File: config.mk
export PLATFORM = asap7
export DESIGN_NAME = bit_serial_adder
export DESIGN_NICKNAME = d
export VERILOG_FILES = /design/src/rtl/bit_serial_pkg.sv /design/src/rtl/serial_fa_cell.sv /design/src/rtl/bit_serial_adder.sv
export SDC_FILE = /design/constraint.sdc
export NUM_CORES = 1
export LEC_CHECK = 0
export BUFFER_PORTS_ARGS = -buffer_cell BUFx2_ASAP7_75t_R
export CORE_AREA = 3 3 11.9 12.1
export CORNER = BC
export DETAILED_ROUTE_END_ITERATION = 7
export DIE_AREA = 0 0 14.9 15.1
export PLACE_DENSITY = 0.5
export SLEW_MARGIN = 30
export SYNTH_ARGS = -nofsm -noshare
export SYNTH_HDL_FRONTEND = slang
export SYNTH_SLANG_ARGS = --single-unit
export TNS_END_PERCENT = 10
File: constraint.sdc
# times in ps, capacitances in fF
create_clock -name clk -period 270 [get_ports clk]
set_input_delay 40.5 -clock clk [delete_from_list [all_inputs] [get_ports clk]]
set_output_delay 40.5 -clock clk [all_outputs]
set_load 1 [all_outputs]
File: src/rtl/bit_serial_pkg.sv
// Shared types and defaults for the bit-serial adder.
package bit_serial_pkg;

   localparam int unsigned DefaultWidth = 8;

   typedef enum logic [1:0] {
      StIdle = 2'd0,
      StRun  = 2'd1,
      StDone = 2'd2
   } state_e;

endpackage

File: src/rtl/serial_fa_cell.sv
// One-bit sum/carry cell in propagate/generate form; purely combinational.
module serial_fa_cell (
   input  logic a,
   input  logic b,
   input  logic ci,
   output logic s,
   output logic co
);

   logic p;
   logic g;

   assign p  = a ^ b;
   assign g  = a & b;
   assign s  = p ^ ci;
   assign co = g | (p & ci);

endmodule

File: src/rtl/bit_serial_adder.sv
// LSB-first bit-serial adder with start/busy/done handshake.
// Define BIT_SERIAL_SUB_EN to add the 'sub' port (a - b via ~b and forced carry-in).
module bit_serial_adder
   import bit_serial_pkg::*;
#(
   parameter int unsigned WIDTH = DefaultWidth,
   localparam int unsigned CNT_W = $clog2(WIDTH + 1)
) (
   input  logic             clk,
   input  logic             rst_n,
   input  logic             start,
   input  logic [WIDTH-1:0] a,
   input  logic [WIDTH-1:0] b,
   input  logic             cin,
`ifdef BIT_SERIAL_SUB_EN
   input  logic             sub,
`endif
   output logic             busy,
   output logic             done,
   output logic [WIDTH-1:0] sum,
   output logic             cout
);

   state_e           state_q, state_d;
   logic [WIDTH-1:0] a_q, a_d;
   logic [WIDTH-1:0] b_q, b_d;
   logic [WIDTH-1:0] sum_q, sum_d;
   logic             carry_q, carry_d;
   logic             cout_q, cout_d;
   logic [CNT_W-1:0] cnt_q, cnt_d;
   logic             busy_q, busy_d;
   logic             done_q, done_d;

   logic [WIDTH-1:0] b_load;
   logic             carry_load;
   logic             accept;
   logic             last_step;
   logic             cell_s;
   logic             cell_co;

`ifdef BIT_SERIAL_SUB_EN
   assign b_load     = sub ? ~b : b;
   assign carry_load = sub | cin;
`else
   assign b_load     = b;
   assign carry_load = cin;
`endif

   serial_fa_cell u_cell (
      .a  (a_q[0]),
      .b  (b_q[0]),
      .ci (carry_q),
      .s  (cell_s),
      .co (cell_co)
   );

   assign last_step = (cnt_q == CNT_W'(WIDTH - 1));

   always_comb begin
      state_d = state_q;
      a_d     = a_q;
      b_d     = b_q;
      sum_d   = sum_q;
      carry_d = carry_q;
      cout_d  = cout_q;
      cnt_d   = cnt_q;
      accept  = 1'b0;

      case (state_q)
         StIdle: begin
            if (start) accept = 1'b1;
         end
         StRun: begin
            // Result bits enter at the MSB so bit 0 lands in sum[0] after WIDTH steps.
            a_d     = a_q >> 1;
            b_d     = b_q >> 1;
            sum_d   = {cell_s, sum_q[WIDTH-1:1]};
            carry_d = cell_co;
            cnt_d   = cnt_q + CNT_W'(1);
            if (last_step) begin
               state_d = StDone;
               cout_d  = cell_co;
            end
         end
         StDone: begin
            if (start) accept = 1'b1;
            else       state_d = StIdle;
         end
         default: state_d = StIdle;
      endcase

      if (accept) begin
         state_d = StRun;
         a_d     = a;
         b_d     = b_load;
         carry_d = carry_load;
         cnt_d   = '0;
         sum_d   = '0;
         cout_d  = 1'b0;
      end

      busy_d = (state_d == StRun);
      done_d = (state_d == StDone);
   end

   always_ff @(posedge clk or negedge rst_n) begin
      if (!rst_n) begin
         state_q <= StIdle;
         a_q     <= '0;
         b_q     <= '0;
         sum_q   <= '0;
         carry_q <= 1'b0;
         cout_q  <= 1'b0;
         cnt_q   <= '0;
         busy_q  <= 1'b0;
         done_q  <= 1'b0;
      end else begin
         state_q <= state_d;
         a_q     <= a_d;
         b_q     <= b_d;
         sum_q   <= sum_d;
         carry_q <= carry_d;
         cout_q  <= cout_d;
         cnt_q   <= cnt_d;
         busy_q  <= busy_d;
         done_q  <= done_d;
      end
   end

   assign busy = busy_q;
   assign done = done_q;
   assign sum  = sum_q;
   assign cout = cout_q;

endmodule
==> results by group, run 1 <==
Run status
  • Status: finished clean

Finish
  • Layout Nets: 224
  • Area growth, synth to finish: 24.3%
  • Fillers: 414
  • Commonest non-fill, non-tap cell in the layout: BUFx2
  • Final core utilization: 0.370
  • Share of layout cells above drive strength 1: 0.279
  • Storage cell area: 12.1 um2
  • Final Non-Filler Cells: 268
  • Most frequent cells in the layout: 37 x BUFx2, 32 x DFFASRHQNx1, 32 x TIEHIx1
  • Multi-input logic area: 8.89 um2
  • N_diodes: 0

Clock network
  • Num CTS Buffers: 5
  • Post-CTS Resized: 0
  • CTS tree: built
  • H-tree depth: 2
  • Postcts setup bufs: 0
  • Clock sink total: 32
  • Root buf cell: BUFx2
  • Clock transition at path regs: 22 ps
  • Worst-Skew Late Latency: 37 ps
  • Hold bufs inserted after CTS: 0
  • Longest Clk Path Bufs: 2

Route
  • Drt pass-1 iters: 2
  • DR WL/cell: 1.84 um
  • M3 wire length: 217 um
  • Routed M2 length: 197 um
  • Drt total wl: 492 um
  • Initial DRC count: 29
  • Final ANT Viol Nets: 0
  • M4 wire length: 46 um
  • Vias/cell: 5.65
  • Routed via count: 1515
  • DRC: 0

Power
  • Net Sw Power: 338 uW
  • Power Total: 903 uW
  • Gate power share: 0.490
  • Internal power: 565 uW
  • Worst VDD drop: 5.07 mV
  • Seq pwr share: 0.388
  • Cell leakage power: 0.0113 uW
  • Sw Share: 0.375
  • Clk pwr share: 0.122
  • PwrDens: 31900 nW/um2

Timing
  • Slew Viols, Final: 0
  • Setup violators final: 0
  • Max_slew headroom: 0.668
  • Fin crit share: 0.761
  • Final hold violation count: 0
  • RSZ-0062 raised after global routing: false
  • Setup TNS: 0 ps
  • Clock skew: 3.02 ps
  • Tightest Pin Transition: 106 ps
  • Final hold slack: 12.9 ps
  • Fmax: 4.87 GHz
  • Fin crit period: 205 ps

Floorplan
  • Die footprint: 225 um2
  • I/O pin cnt: 31
  • Initial Utilization: 0.298
  • Die Ht: 15.1 um
  • Site Rows: 32
  • Core outline area: 76.5 um2
  • Die W: 14.9 um

Hold path
  • Worst Hold Depth: 3
  • Worst Hold Class: primary input to flip-flop
  • Hold Path End: a_q[6]
  • Hold Path Origin: a[6]

Placement
  • Post-DP HPWL: 373 um
  • Routability cong.: 0.501
  • I/O Buffers: 30
  • Post-placement cell count: 260

Logic synthesis
  • Yosys cell types: 27
  • Post-synthesis cell area: 22.8 um2
  • Yosys warns: 1
  • Post-synthesis sequential area ratio: 0.533
  • #FFs+latches synth: 32
  • Avg Cell Area, Syn: 0.162 um2
  • Cells after synthesis: 141

Worst setup path
  • Critical path class: flip-flop to flip-flop
  • Top delay family on crit path: simple AND/OR/NAND/NOR gates
  • CP bufs+invs: 1
  • Cells on worst reg2reg path: 4
  • R2R Path Start: busy
  • R2r setup slk: 65 ps
  • Crit Path Max Fanout: 24
  • Critical path depth in cells: 4
  • Critical path's largest stage delay: 62 ps
  • Slowest CP cell: DFFASRHQNx1
  • Setup crit end kind: flip-flop
  • Crit start category: flip-flop
  • Crit path DAT: 230 ps
  • CP required: 294 ps
  • FF-to-FF End: sum[2]
  • CP Cell Sequence: INVx4, NAND2x2, AND2x4, AO32x2

GRT
  • Largest net degree at the start of global routing: 33
  • Via count of the first global-routing pass: 1456
  • GRT Total Usage: 0.0269
  • First-pass GRT wire length: 771 um
  • Remaining global-route overflow: 0

Run
  • Max Cap Viol: 0
## Yosys cell counts (all sizes together)
| master | instances | area share |
|---|---|---|
| BUF | 8 | 0.033 |
| AOI21 | 5 | 0.026 |
| AO32 | 9 | 0.050 |
| AND2 | 4 | 0.020 |
| AO221 | 4 | 0.028 |
| DFFASRHQN | 32 | 0.53 |
| OAI22 | 2 | 0.013 |
| TIEHI | 1 | 0.0019 |
| AO21 | 16 | 0.061 |
| OAI21 | 1 | 0.0051 |
| NAND2 | 3 | 0.014 |
| AND5 | 1 | 0.013 |
| OR3 | 1 | 0.0038 |
| INV | 21 | 0.042 |
| OR4 | 2 | 0.0090 |
| AOI211 | 6 | 0.046 |
| OA21 | 1 | 0.0045 |
| NOR2 | 10 | 0.038 |
| FA | 1 | 0.0090 |
| AND3 | 13 | 0.050 |
## kinds of logic after synthesis
family | after synthesis | share of synthesized area
buf+inv | 29 | 0.0749
compound gates | 44 | 0.233
simple gates | 34 | 0.149
flops | 32 | 0.533
fa+ha+maj | 1 | 0.00896
other cells | 1 | 0.00192
## cell type report
cell class | instances | area share
clock buffer | 8 | 0.0242
timing repair buffer | 32 | 0.0835
tap | 64 | 0.0659
sequential | 32 | 0.429
multi-input combinational | 79 | 0.314
tie | 32 | 0.0495
inverter | 21 | 0.0340
## power by group through the flow
stage	clock (uW)	combinational, uW	sequential (uW)
final	110	442	351
after global routing	116	472	357
after CTS	111	449	352
after detailed placement	0	447	358
after global placement	0	448	358
after floorplan	0	396	351
## worst reg2reg max path: stages (launching register included)
cell         delay (ps)
DFFASRHQNx1          62
INVx4                25
NAND2x2              46
AND2x4               33
AO32x2               27
## through the flow
stage / cell area (um2) / setup WS, ps
2_1_floorplan: 24.1 / 110
3_3_place_gp: 27.6 / 73.3
3_5_place_dp: 27.6 / 72.3
4_1_cts: 28.3 / 68.7
5_1_grt: 28.3 / 59.4
6_report: 28.3 / 64.5
## worst max path at each step
stage	from	end	slack [ps]
after global placement	busy	sum[2]	73
final	busy	sum[2]	65
after floorplan	busy	sum[1]	110
after global routing	busy	sum[2]	59
after CTS	busy	b_q[0]	69
after detailed placement	busy	sum[2]	72
## metal layers
metal,share of wire,GRT usage,up-vias
M7,0,0,-
M6,0,0,0
M5,0.061,0.0117,0
M4,0.093,0.0167,23
M3,0.44,0.0469,62
M2,0.40,0.0570,849
M1,-,-,581
## sequential cells by signal (all words and copies together), names as in the netlist
| name | flops |
|---|---|
| cnt_q | 4 |
| carry_q | 1 |
| busy | 1 |
| sum | 8 |
| cout | 1 |
| done | 1 |
| b_q | 8 |
| a_q | 8 |
(Power assumes the default switching activity.)
==> run 2: changes to the inputs <==
==> constraint.sdc (replaced) <==
# times in ps, capacitances in fF
create_clock -name clk -period 213 [get_ports clk]
set_input_delay 31.95 -clock clk [delete_from_list [all_inputs] [get_ports clk]]
set_output_delay 31.95 -clock clk [all_outputs]
set_load 1 [all_outputs]
==> results by group, run 2 (same netlist as run 1, synthesis figures left out) <==
Timing
  • Final hold violation count: 0 (unchanged)
  • RSZ-0062 raised after global routing: false
  • Tightest Pin Transition: 116 ps (+9.96 ps)
  • Fmax: 5.37 GHz (+10%)
  • Setup TNS: 0 ps (unchanged)
  • Clock skew: 2.92 ps (-0.106 ps)
  • Max_slew headroom: 0.637 (-0.0311)
  • Final hold slack: 3.94 ps (-9.01 ps)
  • Setup violators final: 0 (unchanged)
  • Fin crit period: 186 ps (-19.2 ps)
  • Fin crit share: 0.875 (+0.114)
  • Slew Viols, Final: 0 (unchanged)

Placement
  • Post-Place Cell Area: 27.8 um2 (+0.63%)
  • I/O Buffers: 30 (unchanged)
  • Routability cong.: 0.511 (+2.1%)
  • Post-placement cell count: 262 (+0.77%)
  • Post-DP HPWL: 382 um (+2.4%)

Worst setup path
  • CP Cell Sequence: INVx4, NAND2x2, BUFx3, AOI211x1, AO21x1
  • Setup crit end kind: flip-flop
  • Critical path class: flip-flop to flip-flop
  • Crit start category: flip-flop
  • Crit Path Max Fanout: 24 (unchanged)
  • CP bufs+invs: 2 (+1)
  • Crit path DAT: 222 ps (-8 ps)
  • CP required: 248 ps (-46 ps)
  • Top delay family on crit path: flip-flops
  • Critical path's largest stage delay: 62 ps (about the same)
  • Critical Path Start: busy
  • R2R Path Start: busy
  • Slowest CP cell: DFFASRHQNx1

Floorplan
  • Die Ht: 15.1 um (unchanged)
  • Site Rows: 32 (unchanged)
  • Core outline area: 76.5 um2 (unchanged)
  • Initial Utilization: 0.298 (unchanged)
  • Die footprint: 225 um2 (unchanged)
  • Die W: 14.9 um (unchanged)
  • I/O pin cnt: 31 (unchanged)

Run status
  • Status: finished clean

Clock network
  • Post-CTS Resized: 0 (unchanged)
  • Root buf cell: BUFx2
  • Num CTS Buffers: 5 (unchanged)
  • Hold bufs inserted after CTS: 0 (unchanged)
  • Worst-Skew Late Latency: 38 ps (about the same)
  • H-tree depth: 2 (unchanged)
  • Longest Clk Path Bufs: 2 (unchanged)
  • Postcts setup bufs: 0 (unchanged)
  • Clock sink total: 32 (unchanged)
  • CTS tree: built
  • Clock transition at path regs: 24 ps (+2 ps)

Route
  • Routed via count: 1551 (+2.4%)
  • DR WL/cell: 1.86 um (+1.1%)
  • Vias/cell: 5.74 (+1.6%)
  • Final ANT Viol Nets: 0 (unchanged)
  • Drt pass-1 iters: 2 (unchanged)
  • DRC: 0 (unchanged)
  • Drt total wl: 501 um (+1.8%)
  • Initial DRC count: 46 (+59%)

Finish
  • Design Area, Final: 28.5 um2 (+0.82%)
  • Layout Nets: 226 (+0.89%)
  • Share of layout cells above drive strength 1: 0.286 (+0.00700)
  • Commonest non-fill, non-tap cell in the layout: BUFx2
  • Final Non-Filler Cells: 270 (+0.75%)
  • Fillers: 407 (-1.7%)
  • N_diodes: 0 (unchanged)
  • Most frequent cells in the layout: 36 x BUFx2, 32 x DFFASRHQNx1, 32 x TIEHIx1
  • Area growth, synth to finish: 25.3%
  • Final core utilization: 0.373 (+0.00305)

GRT
  • First-pass GRT wire length: 779 um (+1.0%)
  • Via count of the first global-routing pass: 1435 (-1.4%)
  • Largest net degree at the start of global routing: 33 (unchanged)
  • Remaining global-route overflow: 0 (unchanged)
  • GRT Total Usage: 0.0275 (+0.000630)

Hold path
  • Hold Path Origin: b[3]
  • Worst Hold Class: primary input to flip-flop

Power
  • Worst VDD drop: 6.92 mV (+37%)
  • PwrDens: 40800 nW/um2 (+28%)
  • Cell leakage power: 0.0115 uW (+2.6%)

Run
  • Max Cap Viol: 0 (unchanged)
run 2: cell count changes in the layout (fill, tap and decap cells not counted):
cell	change
BUFx3	+2
BUFx12	+1
BUFx2	-1
BUFx8	-1
INVx3	+1
run 2: metal layers:
layer,wire length (um),vias up,share of wire,track usage
M5,21,0,0.042,0.0101
M6,0,0,0,0
M3,223,67,0.45,0.0480
M2,205,873,0.41,0.0590
M7,0,-,0,0
M4,50,26,0.10,0.0182
M1,-,585,-,-
run 2: area by class of cell:
cell class	count	area [um2]	share of cell area
repair buffers	34	2.54	0.0889
well taps	64	1.87	0.0654
multi-input cells	79	8.89	0.312
clock buffers	7	0.671	0.0235
flip-flops and latches	32	12.1	0.425
inverters	21	0.962	0.0337
clock inverters	1	0.0729	0.00255
tie cells	32	1.40	0.0491
run 2: power breakdown:
part	switching, uW	total, uW	internal (uW)
Clock	79.4	151	71.6
Sequential	72.0	446	374
Combinational	286	568	282
run 2: worst paths after layout:
check / end / slack [ps] / cells after the start
min: b_q[3] / 4 / 2
max: b_q[2] / 27 / 5
min in group asynchronous: sum[3] / 4 / 1
max reg2reg: b_q[2] / 27 / 5
max in group asynchronous: busy / 177 / 1
min reg2reg: sum[7] / 40 / 1
run 2: stage by stage:
stage	power, uW	worst slack [ps]
2_1_floorplan	946	52.9
3_3_place_gp	1030	33.5
3_5_place_dp	1030	31.4
4_1_cts	1170	28.6
5_1_grt	1210	19.4
6_report	1160	26.7
==> run 3: changes to the inputs <==
--- a/config.mk
+++ b/config.mk
@@ -10,6 +10,7 @@
 export CORNER = BC
 export DETAILED_ROUTE_END_ITERATION = 7
 export DIE_AREA = 0 0 14.9 15.1
+export GPL_TIMING_DRIVEN = 0
 export PLACE_DENSITY = 0.5
 export SLEW_MARGIN = 30
 export SYNTH_ARGS = -nofsm -noshare
==> results by group, run 3 (same netlist as run 1, synthesis figures left out) <==
Power
  • PwrDens: 42200 nW/um2 (+3.3%)
  • Worst VDD drop: 6.77 mV (-2.2%)
  • Cell leakage power: 0.0121 uW (+4.7%)

Floorplan
  • I/O pin cnt: 31 (unchanged)
  • Die Ht: 15.1 um (unchanged)
  • Site Rows: 32 (unchanged)
  • Core outline area: 76.5 um2 (unchanged)
  • Die footprint: 225 um2 (unchanged)
  • Initial Utilization: 0.298 (unchanged)
  • Die W: 14.9 um (unchanged)

Timing
  • Setup TNS: 0 ps (unchanged)
  • Max_slew headroom: 0.660 (+0.0233)
  • Setup violators final: 0 (unchanged)
  • Clock skew: 3.08 ps (+0.159 ps)
  • Slew Viols, Final: 0 (unchanged)
  • Fmax: 5.19 GHz (-3.2%)
  • Fin crit share: 0.904 (+0.0290)
  • Final hold violation count: 0 (unchanged)
  • Tightest Pin Transition: 109 ps (-7.47 ps)
  • Fin crit period: 192 ps (+6.19 ps)
  • RSZ-0062 raised after global routing: false

GRT
  • Largest net degree at the start of global routing: 33 (unchanged)
  • Remaining global-route overflow: 0 (unchanged)
  • First-pass GRT wire length: 760 um (-2.4%)
  • Via count of the first global-routing pass: 1461 (+1.8%)
  • GRT Total Usage: 0.0270 (-0.000537)

Worst setup path
  • Critical path class: flip-flop to output port
  • CP required: 181 ps (-67 ps)
  • Crit path DAT: 161 ps (-61 ps)
  • Critical Path Start: busy
  • Setup crit end kind: output port
  • R2r setup slk: 37 ps (+10 ps)
  • Crit Path Max Fanout: 10 (-58%)
  • FF-to-FF End: b_q[0]
  • Crit start category: flip-flop
  • Cells on worst reg2reg path: 5 (unchanged)
  • Worst setup path endpoint: busy
  • R2R Path Start: busy

Route
  • DR WL/cell: 1.83 um (-1.3%)
  • Routed via count: 1548 (-0.19%)
  • Drt total wl: 502 um (+0.20%)
  • Initial DRC count: 48 (+4.3%)
  • Vias/cell: 5.65 (-1.7%)
  • Drt pass-1 iters: 4 (+2)
  • DRC: 0 (unchanged)
  • Final ANT Viol Nets: 0 (unchanged)

Finish
  • Storage cell area: 12.1 um2 (unchanged)
  • Multi-input logic area: 8.89 um2 (unchanged)
  • Final core utilization: 0.381 (+0.00858)
  • N_diodes: 0 (unchanged)
  • Most frequent cells in the layout: 40 x BUFx2, 32 x DFFASRHQNx1, 32 x TIEHIx1
  • Share of layout cells above drive strength 1: 0.300 (+0.0136)
  • Layout Nets: 230 (+1.8%)
  • Area growth, synth to finish: 28.2%
  • Commonest non-fill, non-tap cell in the layout: BUFx2
  • Fillers: 414 (+1.7%)

Clock network
  • Num CTS Buffers: 5 (unchanged)
  • Longest Clk Path Bufs: 2 (unchanged)
  • Clock sink total: 32 (unchanged)
  • CTS tree: built
  • Clock transition at path regs: 23 ps (about the same)
  • H-tree depth: 2 (unchanged)
  • Postcts setup bufs: 0 (unchanged)
  • Root buf cell: BUFx2
  • Post-CTS Resized: 0 (unchanged)
  • Worst-Skew Late Latency: 38 ps (about the same)
  • Hold bufs inserted after CTS: 0 (unchanged)

Placement
  • Post-DP HPWL: 378 um (-0.94%)
  • I/O Buffers: 30 (unchanged)
  • Routability cong.: 0.501 (-2.1%)

Run
  • Max Cap Viol: 0 (unchanged)

Run status
  • Status: finished clean

Hold path
  • Worst Hold Class: primary input to flip-flop
==> run 3: cell count changes in the layout (fill, tap and decap cells not counted), sizes merged <==
cell / before / now
BUF: 41 / 46
INV: 22 / 21
==> run 3: through the flow <==
stage | setup WS [ps] | power [uW] | instances | hold slack (ps) | instance area (um2)
2_1_floorplan | 52.9 | 946 | 172 | 15.0 | 24.1
3_3_place_gp | 40.3 | 1050 | 266 | 38.7 | 28.2
5_1_grt | 13.4 | 1280 | 274 | 1.71 | 29.2
3_5_place_dp | 40.7 | 1050 | 266 | 38.7 | 28.2
4_1_cts | 18.4 | 1240 | 274 | 2.65 | 29.2
6_report | 20.5 | 1230 | 274 | 3.83 | 29.2
==> run 3: power breakdown <==
part | switching, uW | internal (uW)
clock network | 80.1 | 116
logic | 288 | 301
registers | 72.6 | 374
==> run 3: worst max-delay path, stage by stage, from the launching register on <==
cell and delay, ps:
DFFASRHQNx1 63, INVx4 16, BUFx2 25, BUFx2 18
==> run 3: worst min path at each step <==
stage               cells after the start  slack (ps)     end   start
floorplan                               0          15  a_q[0]   rst_n
global placement                        1          39  sum[7]  sum[7]
detailed placement                      1          39  sum[7]  sum[7]
CTS                                     3           3  b_q[6]    b[6]
global route                            3           2  b_q[6]    b[6]
finish                                  3           4  b_q[6]    b[6]
==> run 3: cell type report <==
class,count,area share
buffer,8,0.0255
tie,32,0.0480
timing repair buffer,30,0.0749
sequential,32,0.416
tap,64,0.0639
inverter,21,0.0330
multi-input combinational,79,0.305
clock buffer,8,0.0345
==> run 3: routing by layer <==
metal  global-route usage  wire length [um]  vias up
M5                 0.0151                39        2
M7                      0                 0        -
M4                 0.0148                44       22
M3                 0.0436               207       68
M1                      -                 -      593
M6                      0                 0        0
M2                 0.0600               211      863
